This design was run with a modified .lib file in place of the original IHP SG13G2 PDK's. Gate delays, capacitances and power were changed (see the excerpt below), so these are not the results of the original IHP SG13G2. The PDK's .lef, .gds and wire RC files are unchanged.

[config.mk]
export PLATFORM = ihp-sg13g2
export DESIGN_NAME = pipe_stage_skid_reg
export DESIGN_NICKNAME = d
export VERILOG_FILES = /design/src/rtl/mips_pipe_pkg.sv /design/src/rtl/sat_counter.sv /design/src/rtl/pipe_stage_skid_reg.sv
export SDC_FILE = /design/constraint.sdc
export NUM_CORES = 1
export LEC_CHECK = 0
export BUFFER_PORTS_ARGS = -buffer_cell sg13g2_buf_2
export CAP_MARGIN = 5
export CORE_UTILIZATION = 55
export DETAILED_ROUTE_END_ITERATION = 8
export LIB_FILES = /design/modified/sg13g2_stdcell_typ_1p20V_25C.lib
export PLACE_DENSITY = 0.91
export SYNTH_ARGS = -nofsm -noshare
export SYNTH_HDL_FRONTEND = slang
export SYNTH_HIERARCHICAL = 1
export SYNTH_SLANG_ARGS = --single-unit
[constraint.sdc]
create_clock -name CLK -period 2.4 [get_ports CLK]
set_input_delay 0.24 -clock CLK [delete_from_list [all_inputs] [get_ports CLK]]
set_output_delay 0.24 -clock CLK [all_outputs]
set_load 0.05 [all_outputs]
[src/rtl/mips_pipe_pkg.sv]
// Shared definitions for the MIPS pipeline stage registers.
package mips_pipe_pkg;

  localparam logic [31:0] NOP_INSTR = 32'h0000_0000;  // sll $0,$0,0

  typedef enum logic [1:0] {
    ST_EMPTY = 2'd0,
    ST_ONE   = 2'd1,
    ST_FULL  = 2'd2
  } occ_state_t;

endpackage

[src/rtl/sat_counter.sv]
// Saturating up-counter with synchronous clear; holds at all-ones until cleared or reset.
module sat_counter #(
  parameter int unsigned W = 16
) (
  input  logic         CLK,
  input  logic         RST,
  input  logic         clr_i,
  input  logic         inc_i,
  output logic [W-1:0] cnt_o
);

  logic [W-1:0] cnt_q, cnt_d;

  always_comb begin
    cnt_d = cnt_q;
    if (clr_i) begin
      cnt_d = '0;
    end else if (inc_i && (cnt_q != {W{1'b1}})) begin
      cnt_d = cnt_q + W'(1);
    end
  end

  always_ff @(posedge CLK or negedge RST) begin
    if (!RST) begin
      cnt_q <= '0;
    end else begin
      cnt_q <= cnt_d;
    end
  end

  assign cnt_o = cnt_q;

endmodule

[src/rtl/pipe_stage_skid_reg.sv]
// Inter-stage pipeline register with valid/ready handshake and a 2-entry skid buffer.
// in_ready is registered, so back-pressure never forms a combinational path upstream.
module pipe_stage_skid_reg
  import mips_pipe_pkg::*;
#(
  parameter int unsigned       DATA_W  = 32,
  parameter logic [DATA_W-1:0] BUBBLE  = DATA_W'(NOP_INSTR),
  parameter int unsigned       STALL_W = 16
) (
  input  logic               CLK,
  input  logic               RST,
  input  logic               FLUSH,
  input  logic               in_valid,
  output logic               in_ready,
  input  logic [DATA_W-1:0]  in_data,
  output logic               out_valid,
  input  logic               out_ready,
  output logic [DATA_W-1:0]  out_data,
  output logic [1:0]         occupancy,
  output logic [STALL_W-1:0] stall_cnt
);

  occ_state_t        state_q, state_d;
  logic [DATA_W-1:0] main_q, main_d;
  logic [DATA_W-1:0] skid_q, skid_d;
  logic              in_ready_q, in_ready_d;
  logic              accept, issue;

  always_comb begin
    accept  = in_valid & in_ready_q;
    issue   = (state_q != ST_EMPTY) & out_ready;
    state_d = state_q;
    main_d  = main_q;
    skid_d  = skid_q;

    if (FLUSH) begin
      // An issue this cycle already completed downstream off main_q at the edge.
      state_d = ST_EMPTY;
      main_d  = BUBBLE;
      skid_d  = BUBBLE;
    end else begin
      unique case (state_q)
        ST_EMPTY: begin
          if (accept) begin
            state_d = ST_ONE;
            main_d  = in_data;
          end
        end
        ST_ONE: begin
          if (accept && issue) begin
            main_d = in_data;
          end else if (accept) begin
            state_d = ST_FULL;
            skid_d  = in_data;
          end else if (issue) begin
            state_d = ST_EMPTY;
          end
        end
        ST_FULL: begin
          if (issue) begin
            state_d = ST_ONE;
            main_d  = skid_q;
          end
        end
        default: begin
          state_d = ST_EMPTY;
          main_d  = BUBBLE;
          skid_d  = BUBBLE;
        end
      endcase
    end

    in_ready_d = (state_d != ST_FULL);
  end

  always_ff @(posedge CLK or negedge RST) begin
    if (!RST) begin
      state_q    <= ST_EMPTY;
      main_q     <= BUBBLE;
      skid_q     <= BUBBLE;
      in_ready_q <= 1'b1;
    end else begin
      state_q    <= state_d;
      main_q     <= main_d;
      skid_q     <= skid_d;
      in_ready_q <= in_ready_d;
    end
  end

  assign out_valid = (state_q != ST_EMPTY);
  // main_q keeps a stale payload after the last issue; mask it so consumers see a NOP.
  assign out_data  = out_valid ? main_q : BUBBLE;
  assign in_ready  = in_ready_q;
  assign occupancy = state_q;

  sat_counter #(
    .W(STALL_W)
  ) u_stall_cnt (
    .CLK  (CLK),
    .RST  (RST),
    .clr_i(1'b0),
    .inc_i(out_valid & ~out_ready),
    .cnt_o(stall_cnt)
  );

endmodule

[ihp-sg13g2_excerpts/config.mk]
# From ihp-sg13g2/config.mk (excerpt)
# A value set with ?= is a default, which the design's own settings replace.
export DONT_USE_CELLS += \
sg13g2_lgcp_1 \
sg13g2_sighold \
sg13g2_slgcp_1 \
sg13g2_dfrbp_2
export IO_PLACER_V ?= Metal2
export IO_PLACER_H ?= Metal3
export MIN_ROUTING_LAYER    ?= Metal2
export MAX_ROUTING_LAYER    ?= Metal5
[ihp-sg13g2_excerpts/tech.lef]
# From ihp-sg13g2/lef/sg13g2_tech.lef (excerpt)
LAYER Metal2
  TYPE ROUTING ;
  DIRECTION VERTICAL ;
  PITCH 0.48 ;
  WIDTH 0.20 ;
END Metal2
LAYER Metal3
  TYPE ROUTING ;
  DIRECTION HORIZONTAL ;
  PITCH 0.42 ;
  WIDTH 0.20 ;
END Metal3
LAYER Metal4
  TYPE ROUTING ;
  DIRECTION VERTICAL ;
  PITCH 0.48 ;
  WIDTH 0.20 ;
END Metal4
LAYER Metal5
  TYPE ROUTING ;
  DIRECTION HORIZONTAL ;
  PITCH 0.42 ;
  WIDTH 0.20 ;
END Metal5
# From ihp-sg13g2/lef/sg13g2_stdcell.lef (excerpt)
SITE CoreSite
  CLASS CORE ;
  SIZE 0.48 BY 3.78 ;
END CoreSite
[ihp-sg13g2_excerpts/setRC.tcl]
# From ihp-sg13g2/setRC.tcl (excerpt)
# kohm/um and pF/um, for estimates until the routed wires are extracted.
set_layer_rc -layer Metal2 -resistance 2.53519E-03 -capacitance 1.69121E-04
set_layer_rc -layer Metal3 -resistance 1.54329E-03 -capacitance 1.82832E-04
set_layer_rc -layer Metal4 -resistance 6.31424E-04 -capacitance 1.66454E-04
set_layer_rc -layer Metal5 -resistance 6.84051E-04 -capacitance 8.57431E-05
set_wire_rc -signal -resistance 2.07259E-03 -capacitance 1.73072E-04
set_wire_rc -clock -resistance 2.48603E-03 -capacitance 1.44812E-04
[ihp-sg13g2_excerpts/modified/cells.lib]
/* modified .lib: these are not the original PDK's values */
/* Excerpt of the modified library that the flow read. Cells: for some kinds of gate, the type with
   the most instances after synthesis of run 1. It also covers part of the worst setup path after
   synthesis of run 1. Some of that path's arcs have their delay table, with only the index points
   near the path's slews and loads. Where several tables fit an arc's edges, the slowest sets its
   delay; tables that set no delay on this path are left out. The other tables are samples, cut to
   their first index points. Other cells, attributes and tables are omitted. */
/* /design/modified/sg13g2_stdcell_typ_1p20V_25C.lib (modified) */
library (sg13g2_stdcell_typ_1p20V_25C) {
  delay_model : table_lookup;
  capacitive_load_unit (1,pf);
  leakage_power_unit : "1pW";
  time_unit : "1ns";
  voltage_unit : "1V";
  nom_voltage : 1.2;
  power_lut_template (POWER_7x7ds1) {
    variable_1 : input_transition_time;
    variable_2 : total_output_net_capacitance;
  }
  lu_table_template (TIMING_DELAY_7x7ds1) {
    variable_1 : input_net_transition;
    variable_2 : total_output_net_capacitance;
  }
  power_lut_template (passive_POWER_7x1ds1) {
    variable_1 : input_transition_time;
  }
  cell (sg13g2_a22oi_1) {
    area : 10.8486;
    cell_leakage_power : 149.974;
    pin (Y) {
      direction : "output";
      function : "!((A1*A2)+(B1*B2))";
      max_capacitance : 0.3;
      timing () {
        related_pin : "A1";
        timing_sense : negative_unate;
        timing_type : combinational;
        cell_rise (TIMING_DELAY_7x7ds1) {
          index_1 ("0.0186, 0.0966, 0.174");
          index_2 ("0.001, 0.0234, 0.039");
          values ( \
            "0.0778684, 0.267192, 0.397067", \
            "0.11812, 0.315153, 0.445565", \
            "0.142057, 0.355074, 0.486652" \
          );
        }
      }
      internal_power () {
        related_pin : "B2";
        rise_power (POWER_7x7ds1) {
          index_1 ("0.0186, 0.0966");
          index_2 ("0.001, 0.0234, 0.039");
          values ( \
            "0.00197188, 0.00215808, 0.00214909", \
            "0.00177009, 0.00198577, 0.00203181" \
          );
        }
      }
    }
    pin (A1) {
      direction : "input";
      capacitance : 0.00304154;
    }
    pin (A2) {
      direction : "input";
      capacitance : 0.00303378;
    }
    pin (B1) {
      direction : "input";
      capacitance : 0.00297711;
    }
    pin (B2) {
      direction : "input";
      capacitance : 0.00295508;
    }
  }
  cell (sg13g2_and3_1) {
    area : 12.7008;
    pin (X) {
      direction : "output";
      function : "(A*B*C)";
      max_capacitance : 0.3;
      timing () {
        related_pin : "C";
        timing_sense : positive_unate;
        timing_type : combinational;
        cell_rise (TIMING_DELAY_7x7ds1) {
          index_1 ("0.174, 0.3294");
          index_2 ("0.001, 0.0234, 0.039");
          values ( \
            "0.174168, 0.262483, 0.312939", \
            "0.210307, 0.302028, 0.352485" \
          );
        }
      }
    }
    pin (A) {
      direction : "input";
      capacitance : 0.00245965;
    }
    pin (B) {
      direction : "input";
      capacitance : 0.00243898;
    }
    pin (C) {
      direction : "input";
      capacitance : 0.00244681;
    }
  }
  cell (sg13g2_and4_1) {
    area : 14.5152;
    cell_leakage_power : 127.604;
    pin (X) {
      direction : "output";
      function : "(A*B*C*D)";
      max_capacitance : 0.3;
    }
    pin (A) {
      direction : "input";
      capacitance : 0.00229868;
    }
    pin (B) {
      direction : "input";
      capacitance : 0.00242092;
    }
    pin (C) {
      direction : "input";
      capacitance : 0.00241645;
    }
    pin (D) {
      direction : "input";
      capacitance : 0.00242418;
    }
  }
  cell (sg13g2_buf_1) {
    area : 7.2576;
    cell_leakage_power : 134.587;
    pin (X) {
      direction : "output";
      function : "A";
      max_capacitance : 0.3;
    }
    pin (A) {
      direction : "input";
      capacitance : 0.00224076;
    }
  }
  cell (sg13g2_buf_2) {
    area : 9.072;
    pin (X) {
      direction : "output";
      function : "A";
      max_capacitance : 0.6;
      timing () {
        related_pin : "A";
        timing_sense : positive_unate;
        timing_type : combinational;
        cell_rise (TIMING_DELAY_7x7ds1) {
          index_1 ("0.174, 0.3294, 0.6408");
          index_2 ("0.001, 0.0468, 0.078");
          values ( \
            "0.142457, 0.230419, 0.283398", \
            "0.184878, 0.277958, 0.330073", \
            "0.243134, 0.348176, 0.399745" \
          );
        }
      }
    }
    pin (A) {
      direction : "input";
      capacitance : 0.00259307;
    }
  }
  cell (sg13g2_dfrbpq_1) {
    area : 48.9888;
    cell_leakage_power : 439.044;
    pin (Q) {
      direction : "output";
      function : "IQ";
      max_capacitance : 0.3;
      timing () {
        related_pin : "CLK";
        timing_sense : non_unate;
        timing_type : rising_edge;
        cell_rise (TIMING_DELAY_7x7ds1) {
          index_1 ("0.0186, 0.0966");
          index_2 ("0.039, 0.0648");
          values ( \
            "0.357577, 0.454602", \
            "0.409231, 0.505772" \
          );
        }
      }
    }
    pin (CLK) {
      direction : "input";
      capacitance : 0.00254811;
      internal_power () {
        rise_power (passive_POWER_7x1ds1) {
          index_1 ("0.0186, 0.0966");
          values ( \
            "0.00563387, 0.00543685" \
          );
        }
      }
    }
    pin (D) {
      direction : "input";
      capacitance : 0.00130605;
    }
    pin (RESET_B) {
      direction : "input";
      capacitance : 0.00467973;
    }
    ff (IQ,IQN) {
      clear : "RESET_B'";
      clocked_on : "CLK";
      next_state : "D";
    }
  }
  cell (sg13g2_inv_1) {
    area : 5.4432;
    cell_leakage_power : 45.9923;
    pin (Y) {
      direction : "output";
      function : "!(A)";
      max_capacitance : 0.3;
      timing () {
        related_pin : "A";
        timing_sense : negative_unate;
        timing_type : combinational;
        cell_rise (TIMING_DELAY_7x7ds1) {
          index_1 ("0.0186, 0.0966, 0.174");
          index_2 ("0.001, 0.0234, 0.039");
          values ( \
            "0.0316696, 0.130741, 0.197331", \
            "0.0613434, 0.196164, 0.265407", \
            "0.0761673, 0.247986, 0.325305" \
          );
        }
      }
    }
    pin (A) {
      direction : "input";
      capacitance : 0.0026954;
    }
  }
  cell (sg13g2_mux2_1) {
    area : 18.144;
    cell_leakage_power : 305.46;
    pin (X) {
      direction : "output";
      function : "(!S*A0)+(S*A1)";
      max_capacitance : 0.3;
      timing () {
        related_pin : "S";
        timing_sense : negative_unate;
        timing_type : combinational;
        when : "(A0 * !A1)";
        cell_fall (TIMING_DELAY_7x7ds1) {
          index_1 ("0.0186, 0.0966");
          index_2 ("0.001, 0.0234, 0.039");
          values ( \
            "0.257809, 0.380712, 0.447908", \
            "0.319905, 0.442674, 0.510098" \
          );
        }
      }
      internal_power () {
        related_pin : "S";
        rise_power (POWER_7x7ds1) {
          index_1 ("0.0186, 0.0966");
          index_2 ("0.001, 0.0234");
          values ( \
            "0.00807833, 0.00841706", \
            "0.00799703, 0.00831859" \
          );
        }
      }
    }
    pin (A0) {
      direction : "input";
      capacitance : 0.00311422;
    }
    pin (A1) {
      direction : "input";
      capacitance : 0.00323076;
    }
    pin (S) {
      direction : "input";
      capacitance : 0.00565635;
    }
  }
  cell (sg13g2_nand3_1) {
    area : 9.072;
    cell_leakage_power : 79.3382;
    pin (Y) {
      direction : "output";
      function : "!(A*B*C)";
      max_capacitance : 0.3;
      timing () {
        related_pin : "C";
        timing_sense : negative_unate;
        timing_type : combinational;
        cell_fall (TIMING_DELAY_7x7ds1) {
          index_1 ("0.0186, 0.0966, 0.174, 0.3294");
          index_2 ("0.001, 0.0234");
          values ( \
            "0.0811546, 0.273368", \
            "0.117708, 0.317743", \
            "0.141842, 0.35526", \
            "0.175014, 0.419509" \
          );
        }
      }
    }
    pin (A) {
      direction : "input";
      capacitance : 0.002563;
    }
    pin (B) {
      direction : "input";
      capacitance : 0.00267845;
    }
    pin (C) {
      direction : "input";
      capacitance : 0.00265146;
    }
  }
  cell (sg13g2_nor2_1) {
    area : 7.2576;
    cell_leakage_power : 76.2896;
    pin (Y) {
      direction : "output";
      function : "!(A+B)";
      max_capacitance : 0.3;
    }
    pin (A) {
      direction : "input";
      capacitance : 0.0031319;
    }
    pin (B) {
      direction : "input";
      capacitance : 0.00300663;
    }
  }
  cell (sg13g2_nor4_2) {
    area : 21.7728;
    pin (Y) {
      direction : "output";
      function : "!(A+B+C+D)";
      max_capacitance : 0.6;
      timing () {
        related_pin : "A";
        timing_sense : negative_unate;
        timing_type : combinational;
        cell_rise (TIMING_DELAY_7x7ds1) {
          index_1 ("0.174, 0.3294");
          index_2 ("0.001, 0.0468");
          values ( \
            "0.159447, 0.44892", \
            "0.182974, 0.484613" \
          );
        }
      }
    }
    pin (A) {
      direction : "input";
      capacitance : 0.00593165;
    }
    pin (B) {
      direction : "input";
      capacitance : 0.00588867;
    }
    pin (C) {
      direction : "input";
      capacitance : 0.00584222;
    }
    pin (D) {
      direction : "input";
      capacitance : 0.00569999;
    }
  }
  cell (sg13g2_o21ai_1) {
    area : 9.072;
    cell_leakage_power : 121.574;
    pin (Y) {
      direction : "output";
      function : "!((A1+A2)*B1)";
      max_capacitance : 0.3;
      timing () {
        related_pin : "A1";
        timing_sense : negative_unate;
        timing_type : combinational;
        cell_rise (TIMING_DELAY_7x7ds1) {
          index_1 ("0.0186, 0.0966");
          index_2 ("0.001, 0.0234");
          values ( \
            "0.103604, 0.346622", \
            "0.14779, 0.39685" \
          );
        }
      }
    }
    pin (A1) {
      direction : "input";
      capacitance : 0.00313554;
    }
    pin (A2) {
      direction : "input";
      capacitance : 0.00310676;
    }
    pin (B1) {
      direction : "input";
      capacitance : 0.00298496;
    }
  }
  cell (sg13g2_or2_1) {
    area : 9.072;
    cell_leakage_power : 90.767;
    pin (X) {
      direction : "output";
      function : "(A+B)";
      max_capacitance : 0.3;
      timing () {
        related_pin : "A";
        timing_sense : positive_unate;
        timing_type : combinational;
        cell_rise (TIMING_DELAY_7x7ds1) {
          index_1 ("0.0186, 0.0966, 0.174");
          index_2 ("0.001, 0.0234, 0.039");
          values ( \
            "0.111606, 0.242235, 0.328233", \
            "0.18519, 0.316855, 0.402958", \
            "0.232644, 0.366031, 0.452052" \
          );
        }
      }
    }
    pin (A) {
      direction : "input";
      capacitance : 0.00237;
    }
    pin (B) {
      direction : "input";
      capacitance : 0.00220524;
    }
  }
  cell (sg13g2_tielo) {
    area : 7.2576;
    cell_leakage_power : 62.4758;
    pin (L_LO) {
      direction : "output";
      function : "0";
    }
  }
  cell (sg13g2_xnor2_1) {
    area : 14.5152;
    cell_leakage_power : 132.442;
    pin (Y) {
      direction : "output";
      function : "!(A^B)";
      max_capacitance : 0.3;
      timing () {
        related_pin : "A";
        timing_sense : non_unate;
        timing_type : combinational;
        cell_rise (TIMING_DELAY_7x7ds1) {
          index_1 ("0.0186, 0.0966");
          index_2 ("0.001, 0.0234, 0.039");
          values ( \
            "0.0685391, 0.234883, 0.348197", \
            "0.103242, 0.275415, 0.389188" \
          );
        }
      }
    }
    pin (A) {
      direction : "input";
      capacitance : 0.00635262;
    }
    pin (B) {
      direction : "input";
      capacitance : 0.00574979;
    }
  }
}
# results with the modified .lib
## Word level (Yosys, flattened, before mapping)

Index checks and enable logic that the tools add are counted.

| storage, ports and cells | value |
|---|---|
| bits in registers | 83 |
| word-level logic and storage cells | 43 |
| output and inout bits | 52 |

| operators by class | value |
|---|---|
| reductions and logical operators | 7 |
| equality and inequality tests | 10 |
| bitwise logic cells | 4 |
| mux-type cells | 16 |
| add/sub/neg operators | 1 |

Operators by type and width:

| operator | count |
|---|---|
| 32-bit two-way mux | 7 |
| 32-bit one-hot mux with 3 select lines | 1 |
| 32-bit one-hot mux with 2 select lines | 1 |
| 16-bit by 1-bit adder with 16-bit output (second input constant) | 1 |
| 16-bit inequality test (second input constant) | 1 |
| 3-bit inequality test (second input constant) | 5 |
| 2-bit two-way mux | 6 |
| 2-bit one-hot mux with 3 select lines | 1 |
| 3-bit AND reduction | 2 |
| 1-bit AND | 3 |
| 2-bit by 1-bit equality test with 1-bit output (second input constant) | 1 |
| 2-bit equality test (second input constant) | 1 |
| 1-bit logical AND | 2 |
| 2-bit logical NOT | 1 |
| 2-bit by 1-bit inequality test with 1-bit output (second input constant) | 1 |
| 2-bit inequality test (second input constant) | 1 |
| 2-bit nonzero test | 1 |
| 2-bit OR reduction | 1 |
| 1-bit NOT | 1 |

## Longest topological paths before layout

Gate-level depths: netlist of run 1.

| logic depth | value |
|---|---|
| word-level depth | 8 |
| mapped depth | 8 |
| gate-level depth less buffers | 6 |

## Modules after synthesis

Netlist of run 1, hierarchy kept.

By module, submodules not included:

| module | cells each | area an instance (um^2) | times used |
|---|---|---|---|
| pipe_stage_skid_reg | 310 | 5,805.4 | 1 |
| sat_counter | 89 | 1,466.0 | 1 |

## Worst setup path after synthesis of run 1

No wires, ideal clock.

| timing | value |
|---|---|
| path type | register to register |
| start point | reg state_q[1], in the netlist occupancy[1] |
| end point | reg u_stall_cnt.cnt_q[13], in the netlist u_stall_cnt/cnt_o[13] |
| required time | 2.222 ns |
| stages on the path, launching flop included | 9 |
| slack | 0.026 ns |
| period minus slack after synthesis | 2.374 ns |
| arrival | 2.195 ns |
| setup time | 0.178 ns |
| cell sequence | dfrbpq_1 buf_2 nor2_1 buf_1 nor2_1 nand3_1 nor4_2 and3_1 mux2_1 |

| between the ends | value |
|---|---|
| cells in the longest elaborated chain, start to end | 3 |

RTL lines:

| item | line | source |
|---|---|---|
| start, declared | pipe_stage_skid_reg.sv:23 | `occ_state_t state_q, state_d;` |
| start signal, assigned | pipe_stage_skid_reg.sv:83 | `state_q <= state_d;` |
| 2-bit nonzero test | pipe_stage_skid_reg.sv:90 | `assign out_valid = (state_q != ST_EMPTY);` |
| 1-bit AND | pipe_stage_skid_reg.sv:102 | `.inc_i(out_valid & ~out_ready),` |
| 1-bit logical AND | sat_counter.sv:18 | `end else if (inc_i && (cnt_q != {W{1'b1}})) begin` |
| end signal, assigned | sat_counter.sv:27 | `cnt_q <= cnt_d;` |
| end, declared | sat_counter.sv:12 | `logic [W-1:0] cnt_q, cnt_d;` |

No other way between the ends.
A chain may end at the register's enable or synchronous reset.

## Final worst setup path of run 1

| timing | value |
|---|---|
| start point | reg state_q[0], in the netlist occupancy[0] |
| end point | reg u_stall_cnt.cnt_q[13], in the netlist u_stall_cnt/cnt_o[13] |

Same word-level chain as after synthesis.

## Use of the excerpt's cells after synthesis of run 1

Cells by type:

| library cell | count | total area (um^2) |
|---|---|---|
| dfrbpq_1 | 83 | 4,066.1 |
| a22oi_1 | 65 | 705.2 |
| nor2_1 | 45 | 326.6 |
| inv_1 | 42 | 228.6 |
| mux2_1 | 34 | 616.9 |
| buf_1 | 14 | 101.6 |
| buf_2 | 5 | 45.4 |
| nand3_1 | 5 | 45.4 |
| and4_1 | 4 | 58.1 |
| o21ai_1 | 4 | 36.3 |
| or2_1 | 3 | 27.2 |
| nor4_2 | 2 | 43.5 |
| and3_1 | 2 | 25.4 |
| xnor2_1 | 1 | 14.5 |
| tielo | 1 | 7.3 |
| other types (11) | 89 | 923.5 |
| all cells | 399 | 7,271.5 |

## Worst setup path after synthesis of run 1, arc by arc

No wires, ideal clock.

| start of the path | value |
|---|---|
| path type | register to register |
| clock arrival at the launching flip-flop | 0.0000 ns |

Arc by arc:

| library cell | arc | edges | input slew (ns) | fanout | load (pF) | arc delay (ns) | arrival at the output (ns) |
|---|---|---|---|---|---|---|---|
| dfrbpq_1 | CLK->Q | rise->rise | 0.0000 | 2 | 0.0526 | 0.3966 | 0.3966 |
| buf_2 | A->X | rise->rise | 0.2974 | 8 | 0.0295 | 0.2333 | 0.6299 |
| nor2_1 | A->Y | rise->fall | 0.0938 | 7 | 0.0181 | 0.1089 | 0.7388 |
| buf_1 | A->X | fall->fall | 0.1411 | 10 | 0.0294 | 0.2030 | 0.9418 |
| nor2_1 | B->Y | fall->rise | 0.1194 | 5 | 0.0143 | 0.1577 | 1.0995 |
| nand3_1 | C->Y | rise->fall | 0.1516 | 5 | 0.0174 | 0.2879 | 1.3874 |
| nor4_2 | A->Y | fall->rise | 0.3065 | 6 | 0.0172 | 0.2854 | 1.6728 |
| and3_1 | C->X | rise->rise | 0.2390 | 2 | 0.0088 | 0.2206 | 1.8934 |
| mux2_1 | S->X | rise->fall | 0.0721 | 1 | 0.0013 | 0.3021 | 2.1955 |

| at the end point | value |
|---|---|
| arrival | 2.1955 ns |
| required time | 2.2220 ns |
| slack | 0.0265 ns |

# results with the modified .lib
==> results.json, run 1 <==
{
  "period_minus_slack_ns": 2.11,
  "fin_skew_ns": 0.00630,
  "row_count": 30,
  "tap_cells": 0,
  "end_kind": "flop",
  "nets": 571,
  "drive_above_1_share_pct": 20.6,
  "crit_required_ns": 2.65,
  "ios": 89,
  "status": "finished with violations",
  "final_cell_area_sq_um": 8640,
  "syn_inst": 399,
  "cts_buffers": 17,
  "cts_max_level": 4,
  "cts_tree": "done",
  "top_layer_used": "Metal5",
  "fin_crit_sh_pct": 87.8,
  "power_density_nw_per_um2": 222,
  "yosysSeqAreaShare_pct": 55.9,
  "worstPathMaxFanout": 7,
  "grt_antenna_before_repair": 0,
  "fin_util_pct": 66.4,
  "synth_area_leaders": "dfrbpq_1, a22oi_1, mux2_1",
  "syn_area_sq_um": 7270,
  "wl_per_cell_microns": 26.2,
  "grt_use_total_pct": 8.73,
  "io_buffers": 88,
  "hold_buffers": 0,
  "grt_pass1_wl_microns": 22000,
  "syn2layout_area_growth_pct": 18.7,
  "initial_core_util_pct": 55.9,
  "drtPass1Iterations": 4,
  "cts_buffer_depth": 2,
  "dr_total_vias": 3442,
  "drt-metal2-wl_microns": 7520,
  "fp.coreArea_sq_um": 13000,
  "grt_setup_unrepaired": "no",
  "synth_area_leader_cell": "dfrbpq_1",
  "grt_pass1_vias": 3468,
  "cts_sinks": 83,
  "place.gp.congestion": 0.505,
  "violations": "max-fanout violations",
  "overflow": 0,
  "drv_cap": 0,
  "reg2reg_depth": 6,
  "cp-start-kind": "flop",
  "postCtsSetupRepairBufs": 0,
  "metal4_wirelength_microns": 644,
  "synth_cell_type_count": 26,
  "dieArea_sq_um": 22500,
  "synth_mux_area_share_pct": 8.48,
  "slew-limit-headroom_pct": 68.1,
  "finalHoldViolations": 0,
  "drc": 0,
  "synth_compound_area_share_pct": 12.6,
  "worstMarginPinSlew_ns": 0.800,
  "fp.dieW_microns": 150,
  "dp.cells": 515,
  "die_h_microns": 150,
  "cts-resized-gates": 0,
  "n_antenna_cell": 0,
  "hp-class": "input port to async pin",
  "clock.fmax_mhz": 475,
  "criticalPathCategory": "flop to flop",
  "finalWirelength_microns": 14300,
  "setup_viol": 0,
  "nFillCells": 621,
  "yosys.area_share.xor_xnor_pct": 0.200,
  "vias_per_cell": 6.32,
  "drt_iter0_markers": 229,
  "timing.setup.tns_ns": 0,
  "final_cell_mix": "buf_2, dfrbpq_1, a22oi_1",
  "yosys_warnings": 4,
  "synth.top_cell.area_share_pct": 55.9,
  "hold_ws_ns": 0.0951,
  "p_leak_uw": 0.348,
  "worstPathArrival_ns": 2.36,
  "final_common_cell": "buf_2",
  "drv_fanout": 1,
  "hpwlAfterDp_microns": 11000,
  "maxSlewViolCount": 0,
  "power.ir.vdd_worst_uv": 2490,
  "dpl_cell_area_sq_um": 8170,
  "synth_seq_cells": 83,
  "avgSynthCellArea_sq_um": 18.2,
  "clock_latency_ns": 0.42,
  "path_clk_slew_ns": 0.04,
  "layout.cells.non_filler": 545,
  "cts_root_buf": "buf_4",
  "ant_nets": 0,
  "synth_comb_area_leader": "simple AND/OR/NAND/NOR gates",
  "route.metal3.wl_microns": 6110,
  "grt_max_degree": 17,
  "synth-simple-area-share_pct": 15.2
}
metrics by stage:
step	setup WS, ns	total power, uW
2_1_floorplan	0.0265	1220
3_3_place_gp	0.477	1300
3_5_place_dp	0.317	1310
4_1_cts	0.304	1930
5_1_grt	0.105	2020
6_report	0.293	1910
kinds of logic after synthesis:
logic type	Yosys count
AO/OA/AOI/OAI	87
buffers and inverters	68
AND/OR/NAND/NOR	125
multiplexers	34
flip-flops	83
other	1
XOR/XNOR	1
layout make-up:
type	instances	area (sq um)	area share [%]
flip-flops and latches	83	4070	47.1
multi-input cells	247	2660	30.8
repair buffers	138	1180	13.7
clock buffers	17	392	4.54
inverters	42	229	2.65
clock inverters	13	70.8	0.819
tie cells	5	36.3	0.420
final timing paths:
check / start / end / slack, ns
max in group asynchronous: RST / u_stall_cnt/cnt_o[1]$_DFFE_PN0P_ / 1.60
setup reg to reg: occupancy[0]$_DFF_PN0_ / u_stall_cnt/cnt_o[13]$_DFFE_PN0P_ / 0.29
min in group CLK: in_data[11] / skid_q[11]$_DFFE_PN0P_ / 0.10
hold / removal: RST / u_stall_cnt/cnt_o[15]$_DFFE_PN0P_ / 0.1
hold reg to reg: u_stall_cnt/cnt_o[11]$_DFFE_PN0P_ / u_stall_cnt/cnt_o[11]$_DFFE_PN0P_ / 0.41
setup / recovery: occupancy[0]$_DFF_PN0_ / u_stall_cnt/cnt_o[13]$_DFFE_PN0P_ / 0.29
power by group:
part           total (uW)  switching (uW)  internal, uW
Clock                 615             342           273
Combinational         276             183          92.8
Sequential           1020            27.4           996
Total                1910             552          1360
metal layers:
layer | up-vias | global-route usage (%)
Metal1 | 1725 | -
Metal2 | 1570 | 22.6
Metal3 | 145 | 13.3
Metal4 | 2 | 0
Metal5 | - | 0
registers in the layout, summed over array words and instances, names as in the netlist:
signal             cells
u_stall_cnt/cnt_o     16
occupancy              2
skid_q                32
main_q                32
in_ready               1
Yosys cell counts:
master / number
a21o_1: 1
a21oi_1: 15
a221oi_1: 2
a22oi_1: 65
and2_1: 1
and3_1: 2
and4_1: 4
buf_1: 14
buf_2: 5
buf_8: 7
dfrbpq_1: 83
inv_1: 42
mux2_1: 34
nand2_1: 4
nand2b_1: 1
nand3_1: 5
nand4_1: 3
nor2_1: 45
nor2_2: 1
nor2b_1: 40
nor3_1: 14
nor4_2: 2
o21ai_1: 4
or2_1: 3
tielo: 1
xnor2_1: 1
critical path, stage by stage (launching register included):
cell	delay (ns)
dfrbpq_1	0.35
nor2_1	0.18
nor2_1	0.18
nand3_1	0.35
nor4_2	0.33
and3_1	0.24
mux2_1	0.31
(Power assumes the default switching activity.)
==> run 2, diff against run 1 <==
Settings changed: CELL_PAD_IN_SITES_DETAIL_PLACEMENT from default to 2, CELL_PAD_IN_SITES_GLOBAL_PLACEMENT from default to 2, CORE_ASPECT_RATIO from default to 0.75, CORE_UTILIZATION 55 to 37.
# results with the modified .lib
==> results.json, run 2 (synthesized netlist as in run 1, its figures left out) <==
{
  "status": "finished with violations",
  "violations": "max-fanout violations",
  "vias_per_cell": 6.16,
  "grt.metal4_usage_pct": 0.207,
  "drtPass1Iterations": 4,
  "die_h_microns": 156,
  "ios": 89,
  "grt_pass1_wl_microns": 27700,
  "layout.cells.non_filler": 547,
  "worstPathCellList": "nor2_1 > nor2_1 > nand3_1 > nor4_2 > and3_1 > mux2_1",
  "crit_top_cell": "nor2_1",
  "setup_viol": 0,
  "cts_max_level": 4,
  "row_count": 31,
  "globalRoutemetal3Util_pct": 12.5,
  "hpwlAfterDp_microns": 13500,
  "dr_total_vias": 3368,
  "dp.cells": 517,
  "final_cell_mix": "buf_2, dfrbpq_1, a22oi_1",
  "grt_pass1_vias": 3820,
  "syn2layout_area_growth_pct": 23.7,
  "finalHoldViolations": 0,
  "total_power_uw": 2300,
  "crit_required_ns": 2.59,
  "clock.fmax_mhz": 482,
  "power.ir.vdd_worst_uv": 21300,
  "path_clk_slew_ns": 0.04,
  "cts_buffers": 17,
  "place.gp.congestion": 0.507,
  "cts-resized-gates": 0,
  "maxSlewViolCount": 0,
  "drt_iter0_markers": 168,
  "n_antenna_cell": 0,
  "slew-limit-headroom_pct": 80.8,
  "grt_use_total_pct": 7.92,
  "fp.dieW_microns": 197,
  "criticalPathCategory": "flop to flop",
  "grt_max_degree": 17,
  "end_kind": "flop",
  "finalWirelength_microns": 17800,
  "cp-start-kind": "flop",
  "nets": 573,
  "power_density_nw_per_um2": 256,
  "worstPathArrival_ns": 2.27,
  "drv_cap": 0,
  "critical-path-slowest-cell": "nand3_1",
  "nFillCells": 1190,
  "combPwrFrac_pct": 12.4,
  "drc": 0,
  "clkPwrFrac_pct": 42.9,
  "dieArea_sq_um": 30800,
  "ant_nets": 0,
  "hp-class": "input port to flop",
  "worstMarginPinSlew_ns": 0.481,
  "grt_antenna_before_repair": 0,
  "final_common_cell": "buf_2",
  "fin_crit_sh_pct": 86.5,
  "tap_cells": 0,
  "io_buffers": 88,
  "drive_above_1_share_pct": 20.8,
  "wl_per_cell_microns": 32.5,
  "cts_buffer_depth": 2,
  "fp.coreArea_sq_um": 18900,
  "timing.setup.tns_ns": 0,
  "cts_tree": "done",
  "worstPathMaxFanout": 7,
  "fin_util_pct": 47.6,
  "clock_latency_ns": 0.36,
  "fin_skew_ns": 0.00440,
  "overflow": 0,
  "initial_core_util_pct": 38.5,
  "grt_setup_unrepaired": "no",
  "critPathMaxStageDelay_ns": 0.38,
  "p_leak_uw": 0.709,
  "drv_fanout": 1,
  "switching_share_pct": 29.6,
  "cts_sinks": 83,
  "cts_root_buf": "buf_8",
  "period_minus_slack_ns": 2.08,
  "hold_buffers": 0,
  "use_metal2_pct": 19.9,
  "seqPwrFrac_pct": 44.7,
  "switchingPower_uw": 682,
  "p_int_uw": 1620,
  "postCtsSetupRepairBufs": 0,
  "grt-busiest-layer": "Metal2"
}
-- run 2: cell types whose count changed in the layout (fill, tap and decap cells not counted), sizes merged --
cell  before  now
buf      155  157
-- run 2: power by group through the flow --
stage / clock network, uW / registers (uW) / logic [uW]
after floorplan: 0 / 1030 / 187
after global placement: 0 / 1030 / 272
final: 987 / 1030 / 285
after global routing: 1060 / 1030 / 313
after CTS: 1000 / 1030 / 288
after detailed placement: 0 / 1040 / 285
-- run 2: routing by layer --
layer	wire length (microns)	vias to the layer above	share of wire, %
Metal1	-	1731	-
Metal2	9550	1597	54
Metal3	7950	40	45
Metal4	256	0	1.4
Metal5	0	-	0
-- run 2: final timing paths --
kind	startpoint	depth (start not counted)	slack [ns]	to
min	in_data[18]	3	0.15	skid_q[18]$_DFFE_PN0P_
max	occupancy[0]$_DFF_PN0_	6	0.32	u_stall_cnt/cnt_o[13]$_DFFE_PN0P_
min reg2reg	u_stall_cnt/cnt_o[11]$_DFFE_PN0P_	2	0.43	u_stall_cnt/cnt_o[11]$_DFFE_PN0P_
min in group asynchronous	RST	1	0.19	u_stall_cnt/cnt_o[9]$_DFFE_PN0P_
max in group asynchronous	RST	4	1.45	skid_q[24]$_DFFE_PN0P_
max reg2reg	occupancy[0]$_DFF_PN0_	6	0.32	u_stall_cnt/cnt_o[13]$_DFFE_PN0P_
-- run 2: area by class of cell --
type	instances	area [sq um]	area share, %
inverters	42	229	2.54
tie cells	5	36.3	0.403
multi-input cells	247	2660	29.6
repair buffers	140	1190	13.2
flip-flops and latches	83	4070	45.2
clock inverters	13	70.8	0.786
clock buffers	17	749	8.33
-- run 2: critical path: cells and delay by family (launching register included) --
family	cells	cell delay, ns
flops	1	0.35
simple gates	5	1.25
mux	1	0.31
-- run 2: metrics by stage --
step / cell area [sq um] / worst slack [ns] / hold WS [ns]
after floorplan: 7300 / 0.0265 / 0.371
after global placement: 8180 / 0.512 / 0.393
after detailed placement: 8180 / 0.357 / 0.434
after CTS: 9000 / 0.317 / 0.129
after global routing: 9000 / 0.154 / 0.140
final: 9000 / 0.324 / 0.150
==> run 3, diff against run 2 <==
Settings changed: ABC_AREA from default to 1, CORE_UTILIZATION 37 to 36, REMOVE_ABC_BUFFERS from default to 1.
# results with the modified .lib
==> results.json, run 3 <==
{
  "synth_cell_type_count": 23,
  "layout.cells.non_filler": 896,
  "cts_buffers": 17,
  "crit_top_cell": "nor3_2",
  "worstPathMaxFanout": 7,
  "slew-limit-headroom_pct": 86.2,
  "hp-class": "input port to flop",
  "grt_pass1_wl_microns": 41700,
  "drv_fanout": 1,
  "worstPathCellList": "nand2_2 > nor3_2 > nand3_1 > nor3_2 > nand3_1 > nor3_2 > nand3_1 > buf_2 > nor3_2 > nor2b_2 > nor2b_2 > buf_8 > nor2b_1 > nor2_1",
  "pre_cts_ws_ns": -0.0557,
  "grt_setup_unrepaired": "yes",
  "finalHoldViolations": 0,
  "period_minus_slack_ns": 2.50,
  "clock.fmax_mhz": 400,
  "dieArea_sq_um": 39100,
  "cts_tree": "done",
  "synth_seq_cells": 83,
  "grt_pass1_vias": 5663,
  "cts_root_buf": "buf_8",
  "path_clk_slew_ns": 0.04,
  "drt-metal2-wl_microns": 15500,
  "final_cell_area_sq_um": 11300,
  "n_antenna_cell": 0,
  "yosysSeqAreaShare_pct": 42.8,
  "fin_util_pct": 44.5,
  "end_kind": "flop",
  "yosys-top-cells-count": "nor2_1, nor3_1, inv_1, dfrbpq_1, nor2b_1",
  "cp-start-kind": "flop",
  "fin_skew_ns": 0.00471,
  "fp.coreArea_sq_um": 25500,
  "setup_viol": 15,
  "grt_max_degree": 20,
  "cts_sinks": 83,
  "post-synth-top-count-cell": "nor2_1",
  "ios": 89,
  "synth_ff_type": "dfrbpq_1",
  "hold_buffers": 0,
  "power.ir.vdd_worst_uv": 3160,
  "route.metal3.wl_microns": 11500,
  "vias_per_cell": 5.96,
  "nFillCells": 1774,
  "ant_nets": 0,
  "cts_buffer_depth": 2,
  "place.gp.congestion": 0.495,
  "drv_cap": 0,
  "fp.dieW_microns": 223,
  "grt_antenna_before_repair": 0,
  "tap_cells": 0,
  "drtPass1Iterations": 4,
  "total_power_uw": 2690,
  "overflow": 0,
  "io_buffers": 88,
  "cts_max_level": 4,
  "crit_required_ns": 2.60,
  "dpl_cell_area_sq_um": 10200,
  "row_count": 36,
  "nets": 922,
  "synth_area_leader_cell": "dfrbpq_1",
  "synth_area_leaders": "dfrbpq_1, nor2_1, nor3_1",
  "dr_total_vias": 5336,
  "fin_crit_sh_pct": 104,
  "yosys_warnings": 4,
  "drt_iter0_markers": 309,
  "finalWirelength_microns": 28100,
  "critPathMaxStageDelay_ns": 0.28,
  "worstMarginPinSlew_ns": 0.346,
  "die_h_microns": 176,
  "hpwlAfterDp_microns": 18400,
  "grt_use_total_pct": 9.28,
  "synth.top_cell.area_share_pct": 42.8,
  "drive_above_1_share_pct": 20.2,
  "syn_area_sq_um": 9490,
  "initial_core_util_pct": 37.3,
  "power_density_nw_per_um2": 237,
  "violations": "max-fanout violations, negative setup slack",
  "setup_ws_ns": -0.0997,
  "status": "finished with violations",
  "worstPathArrival_ns": 2.70,
  "metal4_wirelength_microns": 1070,
  "p_leak_uw": 0.978,
  "final_common_cell": "nor2_1",
  "syn2layout_area_growth_pct": 19.5,
  "wl_per_cell_microns": 31.3,
  "drc": 0,
  "clock_latency_ns": 0.37,
  "dp.cells": 846,
  "syn_inst": 719,
  "criticalPathCategory": "flop to flop",
  "avgSynthCellArea_sq_um": 13.2,
  "final_cell_mix": "nor2_1, nor3_1, inv_1",
  "critical-path-slowest-cell": "dfrbpq_2",
  "maxSlewViolCount": 0
}
==> run 3: cell types whose count changed after synthesis, sizes merged, moves of 42 or more <==
cell	change
nor2b	+42
nand2	+43
a22oi	-65
nor2	+166
nor3	+103
inv	+45
==> run 3: repair_timing <==
item                                    in CTS  in global routing
setup buffers                                9                 13
endpoints found under the hold margin        0                  0
pin swaps                                    2                 10
gates resized for setup                      1                 29
endpoints found under the setup margin      15                 16
cloned                                       0                  0
==> run 3: power breakdown <==
part	internal (uW)	total (uW)	switching, uW
sequential	1030	1090	59.4
combinational	140	578	438
clock	527	1030	498
total	1700	2690	995
==> run 3: kinds of logic after synthesis <==
| logic type | count (synthesis) | share of synthesized area [%] |
|---|---|---|
| other | 1 | 0.0765 |
| buffers and inverters | 136 | 12.3 |
| xor gates and xnor gates | 1 | 0.153 |
| DFF | 83 | 42.8 |
| AOI/OAI and AO/OA | 8 | 0.765 |
| and+or+nand+nor | 490 | 43.9 |
==> run 3: area by class of cell <==
type / instances / area (sq um) / area share [%]
multi-input cells: 499 / 4320 / 38.1
flip-flops and latches: 83 / 4070 / 35.9
repair buffers: 192 / 1610 / 14.2
clock buffers: 17 / 749 / 6.61
inverters: 87 / 483 / 4.26
clock inverters: 13 / 70.8 / 0.624
tie cells: 5 / 36.3 / 0.320
==> run 3: routing by layer <==
metal   vias to the layer above  part of all wire, %  global-route usage [%]
Metal1                     2616                    -                       -
Metal2                     2592                   55                    24.4
Metal3                      126                   41                    13.6
Metal4                        2                  3.8                   0.178
Metal5                        -                0.057                       0
==> run 3: worst max-delay path: cells and delay by family, from the launching register on <==
family	cells	cell delay, ns
buffers and inverters	2	0.30
DFF	1	0.28
and+or+nand+nor	12	1.76
==> run 3: final timing paths <==
kind | startpoint | slack [ns] | end | cells past startpoint
worst max register to register | u_stall_cnt/cnt_o[0]$_DFFE_PN0P_ | -0.1 | u_stall_cnt/cnt_o[6]$_DFFE_PN0P_ | 14
max in group asynchronous | RST | 1.42 | u_stall_cnt/cnt_o[4]$_DFFE_PN0P_ | 4
worst min-delay path | out_ready | 0.10 | in_ready$_DFF_PN1_ | 2
worst max-delay path | u_stall_cnt/cnt_o[0]$_DFFE_PN0P_ | -0.1 | u_stall_cnt/cnt_o[6]$_DFFE_PN0P_ | 14
min in group asynchronous | RST | 0.20 | main_q[23]$_DFFE_PN0P_ | 1
worst min register to register | main_q[21]$_DFFE_PN0P_ | 0.44 | main_q[21]$_DFFE_PN0P_ | 2
==> run 3: through the flow <==
step                      TNS [ns]  hold WS (ns)
after floorplan             -47.56         0.315
after global placement           0         0.417
after detailed placement    -0.259         0.422
after CTS                        0        0.0697
after global routing         -4.10        0.0817
final                       -0.889         0.104
